This run uses the IHP SG13G2 PDK with a modified .lib file. The gates' delay, capacitance and power values were changed, so the results differ from those of the original IHP SG13G2. The other PDK files (.lef, .gds, wire RC) are unchanged.

**src/rtl/xblock_rf_mt_if.sv**
```systemverilog
// xblock_rf_mt_if -- bus between the CU/ALU/LSU side and the multi-thread
// register file.
//   master : drives control, decode fields, write data and load returns;
//            receives the read data, rd_valid and busy.
//   slave  : the register file.
// Per-thread vectors are packed [thread][bit], so thread t occupies bits
// [t*DATA_WIDTH +: DATA_WIDTH] of the flattened vector.
interface xblock_rf_mt_if #(
    parameter int NUM_THREADS = 4,
    parameter int NUM_REGS    = 16,
    parameter int DATA_WIDTH  = 16,
    parameter int IMM_WIDTH   = 8
) ();
    localparam int AW = $clog2(NUM_REGS);

    logic                                    rf_enable;
    logic [3:0]                              cu_state;
    logic [DATA_WIDTH-1:0]                   cu_id;
    logic                                    cu_id_load;
    logic [NUM_THREADS-1:0]                  thread_mask;
    logic [AW-1:0]                           decoded_rd;
    logic [AW-1:0]                           decoded_rs1;
    logic [AW-1:0]                           decoded_rs2;
    logic [AW-1:0]                           decoded_rimm;
    logic [IMM_WIDTH-1:0]                    decoded_imm;
    logic                                    is_alu;
    logic                                    is_const;
    logic                                    is_read;
    logic                                    rf_ren;
    logic                                    rf_wen;
    logic [NUM_THREADS-1:0][DATA_WIDTH-1:0]  alu_out_data;
    logic [NUM_THREADS-1:0][DATA_WIDTH-1:0]  lsu_load_data;
    logic [NUM_THREADS-1:0]                  lsu_load_valid;
    logic [NUM_THREADS-1:0][DATA_WIDTH-1:0]  rs1_data;
    logic [NUM_THREADS-1:0][DATA_WIDTH-1:0]  rs2_data;
    logic [NUM_THREADS-1:0][DATA_WIDTH-1:0]  rimm_data;
    logic                                    rd_valid;
    logic [NUM_THREADS-1:0]                  busy;

    modport master (
        output rf_enable, cu_state, cu_id, cu_id_load, thread_mask,
               decoded_rd, decoded_rs1, decoded_rs2, decoded_rimm, decoded_imm,
               is_alu, is_const, is_read, rf_ren, rf_wen,
               alu_out_data, lsu_load_data, lsu_load_valid,
        input  rs1_data, rs2_data, rimm_data, rd_valid, busy
    );

    modport slave (
        input  rf_enable, cu_state, cu_id, cu_id_load, thread_mask,
               decoded_rd, decoded_rs1, decoded_rs2, decoded_rimm, decoded_imm,
               is_alu, is_const, is_read, rf_ren, rf_wen,
               alu_out_data, lsu_load_data, lsu_load_valid,
        output rs1_data, rs2_data, rimm_data, rd_valid, busy
    );
endinterface

```
**src/rtl/xblock_rf_mt.sv**
```systemverilog
// xblock_rf_mt -- per-thread register file for one compute unit.
// Each thread has NUM_REGS registers; the top three are read-only
// (CUIdx, CUWidth, ThreadIdx). Reads in REQ register rs1/rs2/rimm data with
// 1-cycle latency; writebacks in WRITEBACK take ALU > const > load data.
// A load whose data is not ready at writeback is parked (busy/pend_rd) and
// written whenever its data arrives, in any CU state.
// Ports: clk, reset (async, active high), bus (xblock_rf_mt_if.slave).
// Optional feature: define RF_BYPASS_EN to forward a late-load write to a
// same-cycle read of the same register.

module xblock_rf_mt_lane #(
    parameter int NUM_REGS   = 16,
    parameter int DATA_WIDTH = 16,
    parameter int IMM_WIDTH  = 8,
    parameter int CU_WIDTH   = 4,
    parameter int THREAD_ID  = 0,
    parameter int AW         = 4
) (
    input  logic                  clk,
    input  logic                  reset,
    input  logic                  rf_enable,
    input  logic                  active,
    input  logic                  read_go,
    input  logic                  wb_go,
    input  logic [DATA_WIDTH-1:0] cu_idx,
    input  logic [AW-1:0]         rd,
    input  logic [AW-1:0]         rs1,
    input  logic [AW-1:0]         rs2,
    input  logic [AW-1:0]         rimm,
    input  logic [IMM_WIDTH-1:0]  imm,
    input  logic                  is_alu,
    input  logic                  is_const,
    input  logic                  is_read,
    input  logic [DATA_WIDTH-1:0] alu_data,
    input  logic [DATA_WIDTH-1:0] lsu_data,
    input  logic                  lsu_valid,
    output logic [DATA_WIDTH-1:0] rs1_q,
    output logic [DATA_WIDTH-1:0] rs2_q,
    output logic [DATA_WIDTH-1:0] rimm_q,
    output logic                  busy
);
    localparam int          NW      = NUM_REGS - 3;
    localparam logic [AW-1:0] IDX_CU  = AW'(NUM_REGS - 3);
    localparam logic [AW-1:0] IDX_CW  = AW'(NUM_REGS - 2);

    logic [DATA_WIDTH-1:0] regs [NW];
    logic [AW-1:0]         pend_rd;
    logic                  wb_en, wb_defer, wb_wr, late_en, late_wr;
    logic [DATA_WIDTH-1:0] wb_data;
    logic [DATA_WIDTH-1:0] rs1_nxt, rs2_nxt, rimm_nxt;

    function automatic logic [DATA_WIDTH-1:0] src(input logic [AW-1:0] a);
        if (a == IDX_CU)      return cu_idx;
        else if (a == IDX_CW) return DATA_WIDTH'(CU_WIDTH);
        else if (a > IDX_CW)  return DATA_WIDTH'(THREAD_ID);
`ifdef RF_BYPASS_EN
        else if (late_wr && a == pend_rd) return lsu_data;
`endif
        else                  return regs[a];
    endfunction

    always_comb begin
        wb_en    = wb_go && active && (is_alu || is_const || is_read);
        // load without data yet: park it instead of writing
        wb_defer = wb_en && !is_alu && !is_const && !lsu_valid;
        wb_wr    = wb_en && !wb_defer && (rd < IDX_CU);
        // the parked load completes regardless of mask; it was issued while active
        late_en  = rf_enable && busy && lsu_valid;
        late_wr  = late_en && (pend_rd < IDX_CU);
        if (is_alu)        wb_data = alu_data;
        else if (is_const) wb_data = {{(DATA_WIDTH-IMM_WIDTH){imm[IMM_WIDTH-1]}}, imm};
        else               wb_data = lsu_data;
        rs1_nxt  = src(rs1);
        rs2_nxt  = src(rs2);
        rimm_nxt = src(rimm);
    end

    always_ff @(posedge clk or posedge reset) begin
        if (reset) begin
            for (int i = 0; i < NW; i++) regs[i] <= '0;
            pend_rd <= '0;
            busy    <= 1'b0;
            rs1_q   <= '0;
            rs2_q   <= '0;
            rimm_q  <= '0;
        end else begin
            if (late_wr) regs[pend_rd] <= lsu_data;
            // writeback is assigned last so it wins on a same-register collision
            if (wb_wr)   regs[rd] <= wb_data;
            if (wb_defer) begin
                busy    <= 1'b1;
                pend_rd <= rd;
            end else if (late_en) begin
                busy    <= 1'b0;
            end
            if (read_go && active) begin
                rs1_q  <= rs1_nxt;
                rs2_q  <= rs2_nxt;
                rimm_q <= rimm_nxt;
            end
        end
    end
endmodule

module xblock_rf_mt #(
    parameter int NUM_THREADS = 4,
    parameter int NUM_REGS    = 16,
    parameter int DATA_WIDTH  = 16,
    parameter int IMM_WIDTH   = 8,
    parameter int CU_IDX      = 0,
    parameter int CU_WIDTH    = 4
) (
    input  logic           clk,
    input  logic           reset,
    xblock_rf_mt_if.slave  bus
);
    localparam int         AW     = $clog2(NUM_REGS);
    localparam logic [3:0] ST_REQ = 4'd3;
    localparam logic [3:0] ST_WB  = 4'd6;

    logic [DATA_WIDTH-1:0] cu_idx;
    logic                  read_go, wb_go;

    assign read_go = bus.rf_enable && bus.cu_state == ST_REQ && bus.rf_ren;
    assign wb_go   = bus.rf_enable && bus.cu_state == ST_WB  && bus.rf_wen;

    // CUIdx is identical in every thread, so one copy serves all lanes
    always_ff @(posedge clk or posedge reset) begin
        if (reset) begin
            cu_idx       <= DATA_WIDTH'(CU_IDX);
            bus.rd_valid <= 1'b0;
        end else begin
            if (bus.rf_enable && bus.cu_id_load) cu_idx <= bus.cu_id;
            bus.rd_valid <= read_go;
        end
    end

    for (genvar t = 0; t < NUM_THREADS; t++) begin : g_lane
        xblock_rf_mt_lane #(
            .NUM_REGS(NUM_REGS), .DATA_WIDTH(DATA_WIDTH), .IMM_WIDTH(IMM_WIDTH),
            .CU_WIDTH(CU_WIDTH), .THREAD_ID(t), .AW(AW)
        ) u_lane (
            .clk       (clk),
            .reset     (reset),
            .rf_enable (bus.rf_enable),
            .active    (bus.thread_mask[t]),
            .read_go   (read_go),
            .wb_go     (wb_go),
            .cu_idx    (cu_idx),
            .rd        (bus.decoded_rd),
            .rs1       (bus.decoded_rs1),
            .rs2       (bus.decoded_rs2),
            .rimm      (bus.decoded_rimm),
            .imm       (bus.decoded_imm),
            .is_alu    (bus.is_alu),
            .is_const  (bus.is_const),
            .is_read   (bus.is_read),
            .alu_data  (bus.alu_out_data[t]),
            .lsu_data  (bus.lsu_load_data[t]),
            .lsu_valid (bus.lsu_load_valid[t]),
            .rs1_q     (bus.rs1_data[t]),
            .rs2_q     (bus.rs2_data[t]),
            .rimm_q    (bus.rimm_data[t]),
            .busy      (bus.busy[t])
        );
    end
endmodule
```
**src/flat_wrapper.sv**
```systemverilog
// flat-port wrapper written by rule: the top's interface ports become plain ports
module xblock_rf_mt_flat 
#(
    parameter int NUM_THREADS = 4,
    parameter int NUM_REGS    = 16,
    parameter int DATA_WIDTH  = 16,
    parameter int IMM_WIDTH   = 8,
    parameter int CU_IDX      = 0,
    parameter int CU_WIDTH    = 4
)
  (clk, reset, bus_rf_enable, bus_cu_state, bus_cu_id, bus_cu_id_load, bus_thread_mask, bus_decoded_rd, bus_decoded_rs1, bus_decoded_rs2, bus_decoded_rimm, bus_decoded_imm, bus_is_alu, bus_is_const, bus_is_read, bus_rf_ren, bus_rf_wen, bus_alu_out_data, bus_lsu_load_data, bus_lsu_load_valid, bus_rs1_data, bus_rs2_data, bus_rimm_data, bus_rd_valid, bus_busy);
  xblock_rf_mt_if #(.NUM_THREADS(NUM_THREADS), .NUM_REGS(NUM_REGS), .DATA_WIDTH(DATA_WIDTH), .IMM_WIDTH(IMM_WIDTH)) bus_i ();
  input  logic clk;
  input  logic reset;
  input wire logic [$bits(bus_i.rf_enable)-1:0] bus_rf_enable;
  input wire logic [$bits(bus_i.cu_state)-1:0] bus_cu_state;
  input wire logic [$bits(bus_i.cu_id)-1:0] bus_cu_id;
  input wire logic [$bits(bus_i.cu_id_load)-1:0] bus_cu_id_load;
  input wire logic [$bits(bus_i.thread_mask)-1:0] bus_thread_mask;
  input wire logic [$bits(bus_i.decoded_rd)-1:0] bus_decoded_rd;
  input wire logic [$bits(bus_i.decoded_rs1)-1:0] bus_decoded_rs1;
  input wire logic [$bits(bus_i.decoded_rs2)-1:0] bus_decoded_rs2;
  input wire logic [$bits(bus_i.decoded_rimm)-1:0] bus_decoded_rimm;
  input wire logic [$bits(bus_i.decoded_imm)-1:0] bus_decoded_imm;
  input wire logic [$bits(bus_i.is_alu)-1:0] bus_is_alu;
  input wire logic [$bits(bus_i.is_const)-1:0] bus_is_const;
  input wire logic [$bits(bus_i.is_read)-1:0] bus_is_read;
  input wire logic [$bits(bus_i.rf_ren)-1:0] bus_rf_ren;
  input wire logic [$bits(bus_i.rf_wen)-1:0] bus_rf_wen;
  input wire logic [$bits(bus_i.alu_out_data)-1:0] bus_alu_out_data;
  input wire logic [$bits(bus_i.lsu_load_data)-1:0] bus_lsu_load_data;
  input wire logic [$bits(bus_i.lsu_load_valid)-1:0] bus_lsu_load_valid;
  output wire logic [$bits(bus_i.rs1_data)-1:0] bus_rs1_data;
  output wire logic [$bits(bus_i.rs2_data)-1:0] bus_rs2_data;
  output wire logic [$bits(bus_i.rimm_data)-1:0] bus_rimm_data;
  output wire logic [$bits(bus_i.rd_valid)-1:0] bus_rd_valid;
  output wire logic [$bits(bus_i.busy)-1:0] bus_busy;
  assign bus_i.rf_enable = bus_rf_enable;
  assign bus_i.cu_state = bus_cu_state;
  assign bus_i.cu_id = bus_cu_id;
  assign bus_i.cu_id_load = bus_cu_id_load;
  assign bus_i.thread_mask = bus_thread_mask;
  assign bus_i.decoded_rd = bus_decoded_rd;
  assign bus_i.decoded_rs1 = bus_decoded_rs1;
  assign bus_i.decoded_rs2 = bus_decoded_rs2;
  assign bus_i.decoded_rimm = bus_decoded_rimm;
  assign bus_i.decoded_imm = bus_decoded_imm;
  assign bus_i.is_alu = bus_is_alu;
  assign bus_i.is_const = bus_is_const;
  assign bus_i.is_read = bus_is_read;
  assign bus_i.rf_ren = bus_rf_ren;
  assign bus_i.rf_wen = bus_rf_wen;
  assign bus_i.alu_out_data = bus_alu_out_data;
  assign bus_i.lsu_load_data = bus_lsu_load_data;
  assign bus_i.lsu_load_valid = bus_lsu_load_valid;
  assign bus_rs1_data = bus_i.rs1_data;
  assign bus_rs2_data = bus_i.rs2_data;
  assign bus_rimm_data = bus_i.rimm_data;
  assign bus_rd_valid = bus_i.rd_valid;
  assign bus_busy = bus_i.busy;
  xblock_rf_mt #(.NUM_THREADS(NUM_THREADS), .NUM_REGS(NUM_REGS), .DATA_WIDTH(DATA_WIDTH), .IMM_WIDTH(IMM_WIDTH), .CU_IDX(CU_IDX), .CU_WIDTH(CU_WIDTH)) u_core (.clk(clk), .reset(reset), .bus(bus_i));
endmodule
```
**config.mk**
```make
export PLATFORM = ihp-sg13g2
export DESIGN_NAME = xblock_rf_mt_flat
export DESIGN_NICKNAME = d
export VERILOG_FILES = /design/src/rtl/xblock_rf_mt_if.sv /design/src/rtl/xblock_rf_mt.sv /design/src/flat_wrapper.sv
export SDC_FILE = /design/constraint.sdc
export NUM_CORES = 2
export LEC_CHECK = 0
export BUFFER_PORTS_ARGS = -buffer_cell sg13g2_buf_4
export CAP_MARGIN = 30
export CORE_MARGIN = 20
export CORE_UTILIZATION = 63
export DETAILED_ROUTE_END_ITERATION = 6
export LIB_FILES = /design/modified/sg13g2_stdcell_typ_1p20V_25C.lib
export MAX_ROUTING_LAYER = Metal4
export PLACE_DENSITY = 0.83
export SYNTH_ARGS = -nofsm -noshare
export SYNTH_HDL_FRONTEND = slang
export SYNTH_HIERARCHICAL = 1
export SYNTH_SLANG_ARGS = --single-unit
```
**constraint.sdc**
```tcl
create_clock -name clk -period 4 [get_ports clk]
set_clock_uncertainty 0.2 [all_clocks]
set_input_delay 0.4 -clock clk [delete_from_list [all_inputs] [get_ports clk]]
set_output_delay 0.4 -clock clk [all_outputs]
set_load 0.02 [all_outputs]
```
**ihp-sg13g2_excerpts/config.mk**
```make
# From ihp-sg13g2/config.mk (excerpt)
# The design's config.mk overrides what is set with ?=.
export DONT_USE_CELLS += \
sg13g2_lgcp_1 \
sg13g2_sighold \
sg13g2_slgcp_1 \
sg13g2_dfrbp_2
export IO_PLACER_V ?= Metal2
export IO_PLACER_H ?= Metal3
export CORE_MARGIN ?= 17.5
export PLACE_DENSITY ?= 0.65
export MIN_ROUTING_LAYER    ?= Metal2
export MAX_ROUTING_LAYER    ?= Metal5
```
**ihp-sg13g2_excerpts/tech.lef**
```lef
# From ihp-sg13g2/lef/sg13g2_tech.lef (excerpt)
LAYER Metal1
  TYPE ROUTING ;
  DIRECTION HORIZONTAL ;
  PITCH 0.42 ;
  WIDTH 0.16 ;
END Metal1
LAYER Metal2
  TYPE ROUTING ;
  DIRECTION VERTICAL ;
  PITCH 0.48 ;
  WIDTH 0.20 ;
END Metal2
LAYER Metal3
  TYPE ROUTING ;
  DIRECTION HORIZONTAL ;
  PITCH 0.42 ;
  WIDTH 0.20 ;
END Metal3
LAYER Metal4
  TYPE ROUTING ;
  DIRECTION VERTICAL ;
  PITCH 0.48 ;
  WIDTH 0.20 ;
END Metal4
LAYER Metal5
  TYPE ROUTING ;
  DIRECTION HORIZONTAL ;
  PITCH 0.42 ;
  WIDTH 0.20 ;
END Metal5
# From ihp-sg13g2/lef/sg13g2_stdcell.lef (excerpt)
SITE CoreSite
  CLASS CORE ;
  SIZE 0.48 BY 3.78 ;
END CoreSite
```
**ihp-sg13g2_excerpts/setRC.tcl**
```tcl
# From ihp-sg13g2/setRC.tcl (excerpt)
# kohm/um and pF/um, for estimates until the routed wires are extracted.
set_layer_rc -layer Metal2 -resistance 2.53519E-03 -capacitance 1.69121E-04
set_layer_rc -layer Metal3 -resistance 1.54329E-03 -capacitance 1.82832E-04
set_layer_rc -layer Metal4 -resistance 6.31424E-04 -capacitance 1.66454E-04
set_layer_rc -layer Metal5 -resistance 6.84051E-04 -capacitance 8.57431E-05
set_wire_rc -signal -resistance 2.07259E-03 -capacitance 1.73072E-04
set_wire_rc -clock -resistance 2.48603E-03 -capacitance 1.44812E-04
```
**ihp-sg13g2_excerpts/modified/cells.lib**
```liberty
/* modified .lib (not the original values) */
/* An excerpt, not the whole library; the values are the modified ones that the flow read. It holds,
   for a selection of cell families, the type with the most instances after synthesis. Some cells of
   the worst setup path after layout are included. Some of that path's arcs have their delay table,
   with only the index points near the path's slews and loads. Of an arc's conditions, only those
   that set its delay on the path are kept. Further tables are examples, with their first few index
   points only. Everything else is left out. */
/* /design/modified/sg13g2_stdcell_typ_1p20V_25C.lib (modified) */
library (sg13g2_stdcell_typ_1p20V_25C) {
  delay_model : table_lookup;
  capacitive_load_unit (1,pf);
  leakage_power_unit : "1pW";
  time_unit : "1ns";
  voltage_unit : "1V";
  nom_voltage : 1.2;
  power_lut_template (POWER_7x7ds1) {
    variable_1 : input_transition_time;
    variable_2 : total_output_net_capacitance;
  }
  lu_table_template (TIMING_DELAY_7x7ds1) {
    variable_1 : input_net_transition;
    variable_2 : total_output_net_capacitance;
  }
  power_lut_template (passive_POWER_7x1ds1) {
    variable_1 : input_transition_time;
  }
  cell (sg13g2_a21oi_2) {
    area : 14.5152;
    pin (Y) {
      direction : "output";
      function : "!((A1*A2)+B1)";
      timing () {
        related_pin : "B1";
        timing_sense : negative_unate;
        timing_type : combinational;
        when : "(A1 * !A2)";
        cell_rise (TIMING_DELAY_7x7ds1) {
          index_1 ("0.0966, 0.174");
          index_2 ("0.001, 0.0468");
          values ( \
            "0.0719992, 0.231553", \
            "0.0884741, 0.268505" \
          );
        }
      }
    }
    pin (A1) {
      direction : "input";
      capacitance : 0.00610369;
    }
    pin (A2) {
      direction : "input";
      capacitance : 0.00638429;
    }
    pin (B1) {
      direction : "input";
      capacitance : 0.00592212;
    }
  }
  cell (sg13g2_a22oi_1) {
    area : 10.8486;
    cell_leakage_power : 124.979;
    pin (Y) {
      direction : "output";
      function : "!((A1*A2)+(B1*B2))";
    }
    pin (A1) {
      direction : "input";
      capacitance : 0.00325879;
    }
    pin (A2) {
      direction : "input";
      capacitance : 0.00325047;
    }
    pin (B1) {
      direction : "input";
      capacitance : 0.00318976;
    }
    pin (B2) {
      direction : "input";
      capacitance : 0.00316616;
    }
  }
  cell (sg13g2_and2_1) {
    area : 9.072;
    cell_leakage_power : 199.535;
    pin (X) {
      direction : "output";
      function : "(A*B)";
      timing () {
        related_pin : "A";
        timing_sense : positive_unate;
        timing_type : combinational;
        cell_rise (TIMING_DELAY_7x7ds1) {
          index_1 ("0.0186, 0.0966");
          index_2 ("0.001, 0.0234");
          values ( \
            "0.0377896, 0.0769967", \
            "0.0561377, 0.0958996" \
          );
        }
      }
    }
    pin (A) {
      direction : "input";
      capacitance : 0.00315277;
    }
    pin (B) {
      direction : "input";
      capacitance : 0.00314479;
    }
  }
  cell (sg13g2_buf_1) {
    area : 7.2576;
    cell_leakage_power : 102.595;
    pin (X) {
      direction : "output";
      function : "A";
    }
    pin (A) {
      direction : "input";
      capacitance : 0.00194652;
    }
  }
  cell (sg13g2_dfrbpq_1) {
    area : 48.9888;
    cell_leakage_power : 883.193;
    pin (Q) {
      direction : "output";
      function : "IQ";
      timing () {
        related_pin : "CLK";
        timing_sense : non_unate;
        timing_type : rising_edge;
        cell_rise (TIMING_DELAY_7x7ds1) {
          index_1 ("0.0186, 0.0966, 0.174");
          index_2 ("0.001, 0.0234");
          values ( \
            "0.12505, 0.177245", \
            "0.155106, 0.207762", \
            "0.175642, 0.2282" \
          );
        }
      }
    }
    pin (CLK) {
      direction : "input";
      capacitance : 0.00282507;
      internal_power () {
        rise_power (passive_POWER_7x1ds1) {
          index_1 ("0.0186, 0.0966");
          values ( \
            "0.00972118, 0.00938124" \
          );
        }
      }
    }
    pin (D) {
      direction : "input";
      capacitance : 0.00144801;
    }
    pin (RESET_B) {
      direction : "input";
      capacitance : 0.00518839;
    }
    ff (IQ,IQN) {
      clear : "RESET_B'";
      clocked_on : "CLK";
      next_state : "D";
    }
  }
  cell (sg13g2_dlygate4sd3_1) {
    area : 16.3296;
    pin (X) {
      direction : "output";
      function : "A";
      timing () {
        related_pin : "A";
        timing_sense : positive_unate;
        timing_type : combinational;
        cell_fall (TIMING_DELAY_7x7ds1) {
          index_1 ("0.0186, 0.0966");
          index_2 ("0.001, 0.0234, 0.039");
          values ( \
            "0.402002, 0.489498, 0.533709", \
            "0.450324, 0.537794, 0.581426" \
          );
        }
      }
    }
    pin (A) {
      direction : "input";
      capacitance : 0.00129151;
    }
  }
  cell (sg13g2_inv_1) {
    area : 5.4432;
    cell_leakage_power : 67.4134;
    pin (Y) {
      direction : "output";
      function : "!(A)";
      timing () {
        related_pin : "A";
        timing_sense : negative_unate;
        timing_type : combinational;
        cell_rise (TIMING_DELAY_7x7ds1) {
          index_1 ("0.0186, 0.0966, 0.174");
          index_2 ("0.001, 0.0234, 0.039");
          values ( \
            "0.0133671, 0.055183, 0.0832891", \
            "0.0258917, 0.0827964, 0.112022", \
            "0.0321485, 0.10467, 0.137304" \
          );
        }
      }
    }
    pin (A) {
      direction : "input";
      capacitance : 0.00352696;
    }
  }
  cell (sg13g2_mux2_1) {
    area : 18.144;
    cell_leakage_power : 423.703;
    pin (X) {
      direction : "output";
      function : "(!S*A0)+(S*A1)";
      timing () {
        related_pin : "A0";
        timing_sense : positive_unate;
        timing_type : combinational;
        cell_rise (TIMING_DELAY_7x7ds1) {
          index_1 ("0.0186, 0.0966");
          index_2 ("0.001, 0.0234, 0.039");
          values ( \
            "0.0466575, 0.0883638, 0.114579", \
            "0.0676308, 0.109534, 0.135806" \
          );
        }
      }
      internal_power () {
        related_pin : "S";
        rise_power (POWER_7x7ds1) {
          index_1 ("0.0186, 0.0966");
          index_2 ("0.001, 0.0234, 0.039");
          values ( \
            "0.00671681, 0.00699845, 0.0070188", \
            "0.00664922, 0.00691658, 0.0069598" \
          );
        }
      }
    }
    pin (A0) {
      direction : "input";
      capacitance : 0.0025303;
    }
    pin (A1) {
      direction : "input";
      capacitance : 0.002625;
    }
    pin (S) {
      direction : "input";
      capacitance : 0.00459578;
    }
  }
  cell (sg13g2_nand2_1) {
    area : 7.2576;
    cell_leakage_power : 78.8082;
    pin (Y) {
      direction : "output";
      function : "!(A*B)";
    }
    pin (A) {
      direction : "input";
      capacitance : 0.00363627;
    }
    pin (B) {
      direction : "input";
      capacitance : 0.00375243;
    }
  }
  cell (sg13g2_nand3_1) {
    area : 9.072;
    pin (Y) {
      direction : "output";
      function : "!(A*B*C)";
      timing () {
        related_pin : "A";
        timing_sense : negative_unate;
        timing_type : combinational;
        cell_fall (TIMING_DELAY_7x7ds1) {
          index_1 ("0.0966, 0.174, 0.3294");
          index_2 ("0.039, 0.0648");
          values ( \
            "0.214365, 0.320606", \
            "0.239964, 0.346404", \
            "0.287126, 0.397343" \
          );
        }
      }
    }
    pin (A) {
      direction : "input";
      capacitance : 0.00362851;
    }
    pin (B) {
      direction : "input";
      capacitance : 0.00379196;
    }
    pin (C) {
      direction : "input";
      capacitance : 0.00375375;
    }
  }
  cell (sg13g2_nor2b_1) {
    area : 9.072;
    cell_leakage_power : 194.084;
    pin (Y) {
      direction : "output";
      function : "!(A+!B_N)";
    }
    pin (A) {
      direction : "input";
      capacitance : 0.00309889;
    }
    pin (B_N) {
      direction : "input";
      capacitance : 0.00240189;
    }
  }
  cell (sg13g2_nor3_1) {
    area : 9.072;
    pin (Y) {
      direction : "output";
      function : "!(A+B+C)";
      timing () {
        related_pin : "B";
        timing_sense : negative_unate;
        timing_type : combinational;
        cell_rise (TIMING_DELAY_7x7ds1) {
          index_1 ("0.0186, 0.0966, 0.174");
          index_2 ("0.039, 0.0648");
          values ( \
            "0.358098, 0.556287", \
            "0.383703, 0.582525", \
            "0.406864, 0.606036" \
          );
        }
      }
    }
    pin (A) {
      direction : "input";
      capacitance : 0.00319164;
    }
    pin (B) {
      direction : "input";
      capacitance : 0.0032036;
    }
    pin (C) {
      direction : "input";
      capacitance : 0.00307269;
    }
  }
  cell (sg13g2_o21ai_1) {
    area : 9.072;
    cell_leakage_power : 117.775;
    pin (Y) {
      direction : "output";
      function : "!((A1+A2)*B1)";
      timing () {
        related_pin : "B1";
        timing_sense : negative_unate;
        timing_type : combinational;
        when : "(!A1 * A2)";
        cell_fall (TIMING_DELAY_7x7ds1) {
          index_1 ("0.0186, 0.0966");
          index_2 ("0.001, 0.0234, 0.039");
          values ( \
            "0.0317538, 0.130438, 0.197272", \
            "0.0533714, 0.171501, 0.239341" \
          );
        }
      }
      internal_power () {
        related_pin : "B1";
        rise_power (POWER_7x7ds1) {
          index_1 ("0.0186, 0.0966, 0.174");
          index_2 ("0.001, 0.0234");
          values ( \
            "0.00181245, 0.00236207", \
            "0.00164831, 0.00210947", \
            "0.001807, 0.00195466" \
          );
        }
      }
    }
    pin (A1) {
      direction : "input";
      capacitance : 0.0034727;
    }
    pin (A2) {
      direction : "input";
      capacitance : 0.00344082;
    }
    pin (B1) {
      direction : "input";
      capacitance : 0.00330592;
    }
  }
  cell (sg13g2_or2_1) {
    area : 9.072;
    cell_leakage_power : 194.173;
    pin (X) {
      direction : "output";
      function : "(A+B)";
      timing () {
        related_pin : "A";
        timing_sense : positive_unate;
        timing_type : combinational;
        cell_rise (TIMING_DELAY_7x7ds1) {
          index_1 ("0.0186, 0.0966");
          index_2 ("0.001, 0.0234, 0.039");
          values ( \
            "0.0445297, 0.0966494, 0.130961", \
            "0.073889, 0.126422, 0.160776" \
          );
        }
      }
    }
    pin (A) {
      direction : "input";
      capacitance : 0.0029625;
    }
    pin (B) {
      direction : "input";
      capacitance : 0.00275654;
    }
  }
}
```
The following results are with the modified .lib, not the original.
Word-level counts from Yosys, hierarchy flattened --
Cells that the tools add are included.
Operators by class: $lt $le $gt $ge 21, equal/unequal tests 8, mux-type cells 114, bitwise operators 8, reduce and logical (&&, ||, !) cells 70
Operators with widths (number):
- 208-bit bitwise mux | 8
- 208-bit 2-to-1 mux | 8
- 16-bit 2-to-1 mux | 73
- 16-bit binary-select mux with 4-bit select | 12
- 16-bit demux with 4-bit select | 5
- 1-bit logical AND | 54
- 5-bit >= comparator (second input constant) | 8
- 4-bit inverter with 5-bit output | 8
- 5-bit by 1-bit less-than comparator with 1-bit output (second input constant) | 5
- 4-bit == test (second input constant) | 6
- 4-bit less-than comparator (second input constant) | 5
- 4-bit greater-than comparator (second input constant) | 3
- 1-bit logical NOT | 10
- 1-bit 2-to-1 mux | 8
- 2-bit nonzero test | 4
- 4-bit by 2-bit == test with 1-bit output (second input constant) | 1
- 4-bit by 3-bit == test with 1-bit output (second input constant) | 1
- 1-bit logical OR | 2
Storage, ports and cells: flip-flop bits (word level) 1061, word-level logic and storage cells 295

Longest topological paths before layout --
depth in word-level cells 12, depth in mapped cells 10, depth with buffers taken out 7

Modules after synthesis --
The synthesis kept the hierarchy.
By module, submodules not included:
- xblock_rf_mt_lane at u_core.g_lane[3].u_lane | instances 1, cells each 2075, area an instance 35819.9 um^2, seq. area each 12786.1 um^2
- xblock_rf_mt_lane at u_core.g_lane[0].u_lane | instances 1, cells each 1952, area an instance 34996.5 um^2, seq. area each 12786.1 um^2
- xblock_rf_mt_lane at u_core.g_lane[2].u_lane | instances 1, cells each 1956, area an instance 34875.6 um^2, seq. area each 12786.1 um^2
- xblock_rf_mt_lane at u_core.g_lane[1].u_lane | instances 1, cells each 1931, area an instance 34738.1 um^2, seq. area each 12786.1 um^2
- xblock_rf_mt | instances 1, cells each 41, area an instance 1219.3 um^2, seq. area each 832.8 um^2

Least setup slack after synthesis --
Ideal clock, no wire load.
path type in2reg, from input port bus_cu_state[3], to register u_core.g_lane[0].u_lane.rimm_q[5], library setup time 104 ps, arrival 1404 ps, data required time 3696 ps, slack 2293 ps, cell stages on the path 9, path buffers 3, cells stage by stage nand3b_1 > nor3_1 > and2_1 > buf_1 > and4_1 > buf_2 > buf_8 > a22oi_1 > o21ai_1
On the way: longest elaborated chain between the ends 4
RTL lines:
- start: declaration | line flat_wrapper.sv:16 | input wire logic [$bits(bus_i.cu_state)-1:0] bus_cu_state;
- 4-bit by 2-bit == test with 1-bit output | line xblock_rf_mt.sv:124 | assign read_go = bus.rf_enable && bus.cu_state == ST_REQ && bus.rf_ren;
- 1-bit logical AND (2 in a row) | line xblock_rf_mt.sv:124
- net u_core.read_go | line xblock_rf_mt.sv:122 | logic read_go, wb_go;
- 1-bit logical AND | line xblock_rf_mt.sv:96 | if (read_go && active) begin
- end signal: assignment | line xblock_rf_mt.sv:99 | rimm_q <= rimm_nxt;
- end: declaration | line xblock_rf_mt.sv:39 | output logic [DATA_WIDTH-1:0] rimm_q,
The timed path passes the listed nets, and every way through them passes these cells. A chain may end at the register's enable or synchronous reset.

Worst setup path in the final report --
from input port bus_rf_enable, to register u_core/g_lane[2].u_lane/regs[134] (netlist bit)
On the way: longest elaborated chain between the ends 11, elaborated cells between the ends (all ways) 16
RTL lines:
- start: declaration | line flat_wrapper.sv:15 | input wire logic [$bits(bus_i.rf_enable)-1:0] bus_rf_enable;
- 1-bit logical AND * (2 in a row) | line xblock_rf_mt.sv:125 | assign wb_go = bus.rf_enable && bus.cu_state == ST_WB && bus.rf_wen;
- net u_core.wb_go | line xblock_rf_mt.sv:122
- 1-bit logical AND * (2 in a row) | line xblock_rf_mt.sv:63 | wb_en = wb_go && active && (is_alu || is_const || is_read);
- 1-bit logical AND (3 in a row) | line xblock_rf_mt.sv:65 | wb_defer = wb_en && !is_alu && !is_const && !lsu_valid;
- 1-bit logical NOT | line xblock_rf_mt.sv:66 | wb_wr = wb_en && !wb_defer && (rd < IDX_CU);
- 1-bit logical AND * (2 in a row) | line xblock_rf_mt.sv:66
- 208-bit 2-to-1 mux * | line xblock_rf_mt.sv:89 | if (wb_wr) regs[rd] <= wb_data;
- end signal: indexed assignment | line xblock_rf_mt.sv:87 | if (late_wr) regs[pend_rd] <= lsu_data;
- end signal: indexed assignment | line xblock_rf_mt.sv:89
- end: declaration | line xblock_rf_mt.sv:46 | logic [DATA_WIDTH-1:0] regs [NW];
Mark *: on every way through the listed nets, which the timed path passes. The rest lies on a longest branch.

Cells and area after synthesis, for the excerpt's cell types --
Instances and area:
- mux2_1 | number 1247, total area 22625.6 um^2
- dfrbpq_1 | number 1061, total area 51977.1 um^2
- buf_1 | number 1003, total area 7279.4 um^2
- nand2_1 | number 974, total area 7068.9 um^2
- o21ai_1 | number 934, total area 8473.2 um^2
- a22oi_1 | number 357, total area 3873.0 um^2
- nand3_1 | number 148, total area 1342.7 um^2
- nor2b_1 | number 100, total area 907.2 um^2
- inv_1 | number 99, total area 538.9 um^2
- a21oi_2 | number 68, total area 987.0 um^2
- nor3_1 | number 68, total area 616.9 um^2
- and2_1 | number 28, total area 254.0 um^2
- or2_1 | number 25, total area 226.8 um^2
- other types (24) | number 1843, total area 35478.8 um^2
- total | number 7955, total area 141649.4 um^2

Slew, load and delay along the final worst setup path --
Loads are pin plus wire capacitance. Wire resistance can move a delay away from a plain table lookup.
Start of the path: path type in2reg, arrival at the input port 0.4000 ns
Arcs:
- buf_4 | pins A to X, edges rise to rise, wire delay to the input 0.0001 ns, input slew 0.0001 ns, fanout 7, load 0.0514 pF, cell delay 0.1135 ns, arrival at the output 0.5136 ns
- nand3b_1 | pins C to Y, edges rise to fall, wire delay to the input 0.0004 ns, input slew 0.0730 ns, fanout 2, load 0.0078 pF, cell delay 0.0828 ns, arrival at the output 0.5968 ns
- nor3_1 | pins B to Y, edges fall to rise, wire delay to the input 0.0001 ns, input slew 0.0621 ns, fanout 4, load 0.0646 pF, cell delay 0.5665 ns, arrival at the output 1.1633 ns
- nand2_1 | pins A to Y, edges rise to fall, wire delay to the input 0.0054 ns, input slew 0.7182 ns, fanout 2, load 0.0142 pF, cell delay 0.1755 ns, arrival at the output 1.3442 ns
- a21oi_2 | pins B1 to Y, edges fall to rise, wire delay to the input 0.0001 ns, input slew 0.1433 ns, fanout 6, load 0.0330 pF, cell delay 0.2018 ns, arrival at the output 1.5461 ns
- buf_1 | pins A to X, edges rise to rise, wire delay to the input 0.0006 ns, input slew 0.1856 ns, fanout 8, load 0.0407 pF, cell delay 0.2477 ns, arrival at the output 1.7944 ns
- nand3_1 | pins A to Y, edges rise to fall, wire delay to the input 0.0005 ns, input slew 0.1918 ns, fanout 8, load 0.0575 pF, cell delay 0.3211 ns, arrival at the output 2.1160 ns
- buf_1 | pins A to X, edges fall to fall, wire delay to the input 0.0006 ns, input slew 0.3365 ns, fanout 8, load 0.0475 pF, cell delay 0.2786 ns, arrival at the output 2.3952 ns
- buf_1 | pins A to X, edges fall to fall, wire delay to the input 0.0020 ns, input slew 0.1722 ns, fanout 7, load 0.0347 pF, cell delay 0.2106 ns, arrival at the output 2.6077 ns
- nand2_1 | pins A to Y, edges fall to rise, wire delay to the input 0.0003 ns, input slew 0.1277 ns, fanout 1, load 0.0049 pF, cell delay 0.0444 ns, arrival at the output 2.6525 ns
- o21ai_1 | pins B1 to Y, edges rise to fall, wire delay to the input 0.0001 ns, input slew 0.0342 ns, fanout 1, load 0.0061 pF, cell delay 0.0593 ns, arrival at the output 2.7119 ns
- dlygate4sd3_1 | pins A to X, edges fall to fall, wire delay to the input 0.0001 ns, input slew 0.0784 ns, fanout 1, load 0.0079 pF, cell delay 0.4660 ns, arrival at the output 3.1780 ns
End of the path: arrival 3.1781 ns, data required time 4.1580 ns, slack 0.9800 ns

The following results are with the modified .lib, not the original.
==> impl_metrics.toml <==
[worst_setup_path]
crit_start = "bus_rf_enable"
crit_type = "input pin to flip-flop"
endpoint = "u_core/g_lane[2].u_lane/regs[134]$_DFF_PP0_"
worst_setup_path_start_kind = "input pin"
crit_arrival_ps = 3180
critical_path_peak_fanout = 8
cp.required_ps = 4160
cp-end-kind = "flip-flop"
reg2reg_depth = 7
r2r_end = "u_core/g_lane[1].u_lane/regs[195]$_DFF_PP0_"
r2r_start = "u_core/g_lane[1].u_lane/busy$_DFFE_PP0P_"
r2r_slack_ps = 1550

[global_routing]
grt_first_pass_wirelength_mm = 533
track_usage = 0.239
grt.overflow.total = 0
grt_max_degree = 17
grt_pass1_vias = 61800
antenna_found_initial = 2

[detailed_routing]
dr_wl_metal4_mm = 36.6
top_layer_used = "Metal4"
wire_per_inst_um = 46.1
wl_metal2_mm = 165
drt_iter0_markers = 6714
wirelength_mm = 371
via_per_inst = 8.26
ant_nets = 0
drt_pass1_iterations = 5
drc = 0
metal3WireLength_mm = 169
vias = 66400

[logic_synthesis]
synthesis.nets = 8144
synth_cells = 7955
synthTopCellsByCount = "mux2_1 (1247), dfrbpq_1 (1061), buf_1 (1003)"
ys.flop_type = "dfrbpq_1"
yosys_warnings = 8
synth_top_cell_by_area = "dfrbpq_1"
synth_most_common_cell = "mux2_1"
ys_top_cells_by_area = "dfrbpq_1 (37%), mux2_1 (16%), mux4_1 (12%)"
syn_area_um2 = 142000
synth_top_area_frac = 0.367
ys_seq_area_frac = 0.367
ys_ff_latch = 1061
avgSynthCellArea_um2 = 17.8
synthDistinctLibCells = 37

[run_status]
outcome = "finished, violations left"
violations = "fanout limit"

[die]
tap_cells = 0
coreArea_um2 = 222000
die_area_um2 = 264000
ios = 386
die_y_um = 514
initial_utilization = 0.638
rows = 124
die_w_um = 514

[timing]
max_freq_mhz = 331
min_period_ps = 3020
worstMarginPinSlew_ps = 961
slew_headroom = 0.617
grt_setup_unrepaired = "no"
setup-tns-final_ps = 0
finalCritPeriodShare = 0.755
fin_hold_ws_ps = 26.0
setup_viol = 0
drv_fanout = 1
hold_violations = 0
drv_slew = 0

[layout]
final_cells = 8043
nFillCells = 9663
multiInputGateArea_um2 = 69800
area_growth_pct = 3.54
utilization = 0.661
regArea_um2 = 52000
fin_nets = 8226
layout-drive-gt1-share = 0.0879

[job]
drv_cap = 0

[clock_tree]
cts_tree = "built"
path_clk_slew_ps = 30
ctsLongestPathBuffers = 4
htree_num_levels = 5
clock_sinks = 1061
cts-root-buf = "buf_16"
insertion_delay_ps = 470
cts_buffers = 182

[power_and_ir_drop]
ir_drop_mv = 3.88
p_leak_nw = 7490
power_density_nw_per_um2 = 179

[min_path]
hp-class = "flip-flop to flip-flop"

[place]
place_congestion = 0.723
dp.final_hpwl_mm = 285
portBuffers = 385
dp_cells = 7741
==> metrics by stage <==
step	worst slack (ps)	total power, W	instance area [um^2]
floorplan	396	0.0150	142000
global placement	1010	0.0157	136000
detailed placement	915	0.0158	136000
CTS	1120	0.0261	147000
global route	880	0.0267	147000
finish	980	0.0263	147000
==> power breakdown <==
part,switching [W],total [W],internal [W]
Clock,0.00336,0.0105,0.00709
Sequential,0.000260,0.0132,0.0130
Combinational,0.00150,0.00261,0.00111
Total,0.00512,0.0263,0.0212
==> worst max-delay path, cell delays in order <==
cell and delay, ps:
buf_4 110, nand3b_1 80, nor3_1 570, nand2_1 180
a21oi_2 200, buf_1 250, nand3_1 320, buf_1 280
buf_1 210, nand2_1 40, o21ai_1 60, dlygate4sd3_1 470
==> worst min-delay path by stage <==
stage	slack, ps	to	start	cells past startpoint
4_1_cts	0.3	u_core/g_lane[0].u_lane/regs[106]$_DFF_PP0_	bus_alu_out_data[10]	3
5_1_grt	0.1	u_core/g_lane[1].u_lane/regs[104]$_DFF_PP0_	bus_alu_out_data[24]	3
3_5_place_dp	20	u_core/g_lane[1].u_lane/rs1_q[3]$_DFFE_PP0P_	u_core/g_lane[1].u_lane/rs1_q[3]$_DFFE_PP0P_	1
2_1_floorplan	20	u_core/g_lane[0].u_lane/pend_rd[3]$_DFFE_PP0P_	u_core/g_lane[0].u_lane/pend_rd[3]$_DFFE_PP0P_	1
3_3_place_gp	20	u_core/g_lane[2].u_lane/rs1_q[12]$_DFFE_PP0P_	u_core/g_lane[2].u_lane/rs1_q[12]$_DFFE_PP0P_	1
6_report	30	u_core/g_lane[2].u_lane/rs1_q[8]$_DFFE_PP0P_	u_core/g_lane[2].u_lane/rs1_q[8]$_DFFE_PP0P_	1
==> cell usage in the layout, fill, tap and decap left out, types with 2 or more instances in the layout <==
| master | instances |
|---|---|
| nand3b_1 | 14 |
| inv_1 | 99 |
| nor3_1 | 68 |
| and3_1 | 5 |
| nor2b_1 | 100 |
| buf_16 | 187 |
| nor2b_2 | 8 |
| mux4_1 | 432 |
| nor2_2 | 6 |
| nor2_1 | 67 |
| o21ai_1 | 934 |
| nor3_2 | 3 |
| a21oi_1 | 156 |
| antennanp | 2 |
| nor4_2 | 10 |
| mux2_2 | 6 |
| buf_2 | 23 |
| buf_4 | 385 |
| nand2_1 | 974 |
| a22oi_1 | 357 |
| buf_1 | 1135 |
| nor4_1 | 14 |
| or2_1 | 25 |
| a21o_1 | 52 |
| or4_1 | 2 |
| dlygate4sd3_1 | 112 |
| and2_1 | 28 |
| nand2b_2 | 2 |
| nand3_1 | 148 |
| or3_1 | 3 |
| nand2b_1 | 160 |
| mux2_1 | 1247 |
| a21oi_2 | 68 |
| nand2_2 | 8 |
| nand4_1 | 71 |
| a221oi_1 | 69 |
| dfrbpq_1 | 1061 |
==> final cells by class <==
class                      count  share of cell area
timing repair buffer        1655               0.108
clock buffer                 188              0.0580
multi-input combinational   5038               0.476
sequential                  1061               0.354
antenna                        2           0.0000742
inverter                      99             0.00367
==> timing repair <==
action / CTS / global route
setup buffers: 0 / 0
gates resized for setup: 0 / 0
hold endpoints to repair: 297 / 2
hold buffers: 110 / 2
==> state kept, by name (all words and copies together), names as in the netlist <==
| signal | count |
|---|---|
| u_core/bus.rd_valid | 1 |
| u_core/cu_idx | 16 |
| u_core/g_lane.u_lane/busy | 4 |
| u_core/g_lane.u_lane/pend_rd | 16 |
| u_core/g_lane.u_lane/regs | 832 |
| u_core/g_lane.u_lane/rimm_q | 64 |
| u_core/g_lane.u_lane/rs1_q | 64 |
| u_core/g_lane.u_lane/rs2_q | 64 |
==> cell families (layout without fill, tap and decap cells) <==
kind of cell	count (synthesis)	in the layout	synth area share
buf+inv	1856	1942	0.141
compound gates	1636	1636	0.116
flops	1061	1061	0.367
other cells	0	2	0
simple gates	1717	1717	0.0999
mux	1685	1685	0.277
==> routing by layer <==
layer	vias to the layer above	GRT usage
Metal3	5321	0.283
Metal5	-	-
Metal1	29100	-
Metal4	0	0.0105
Metal2	32000	0.414
No activity file was read; power rests on OpenSTA's default activity.
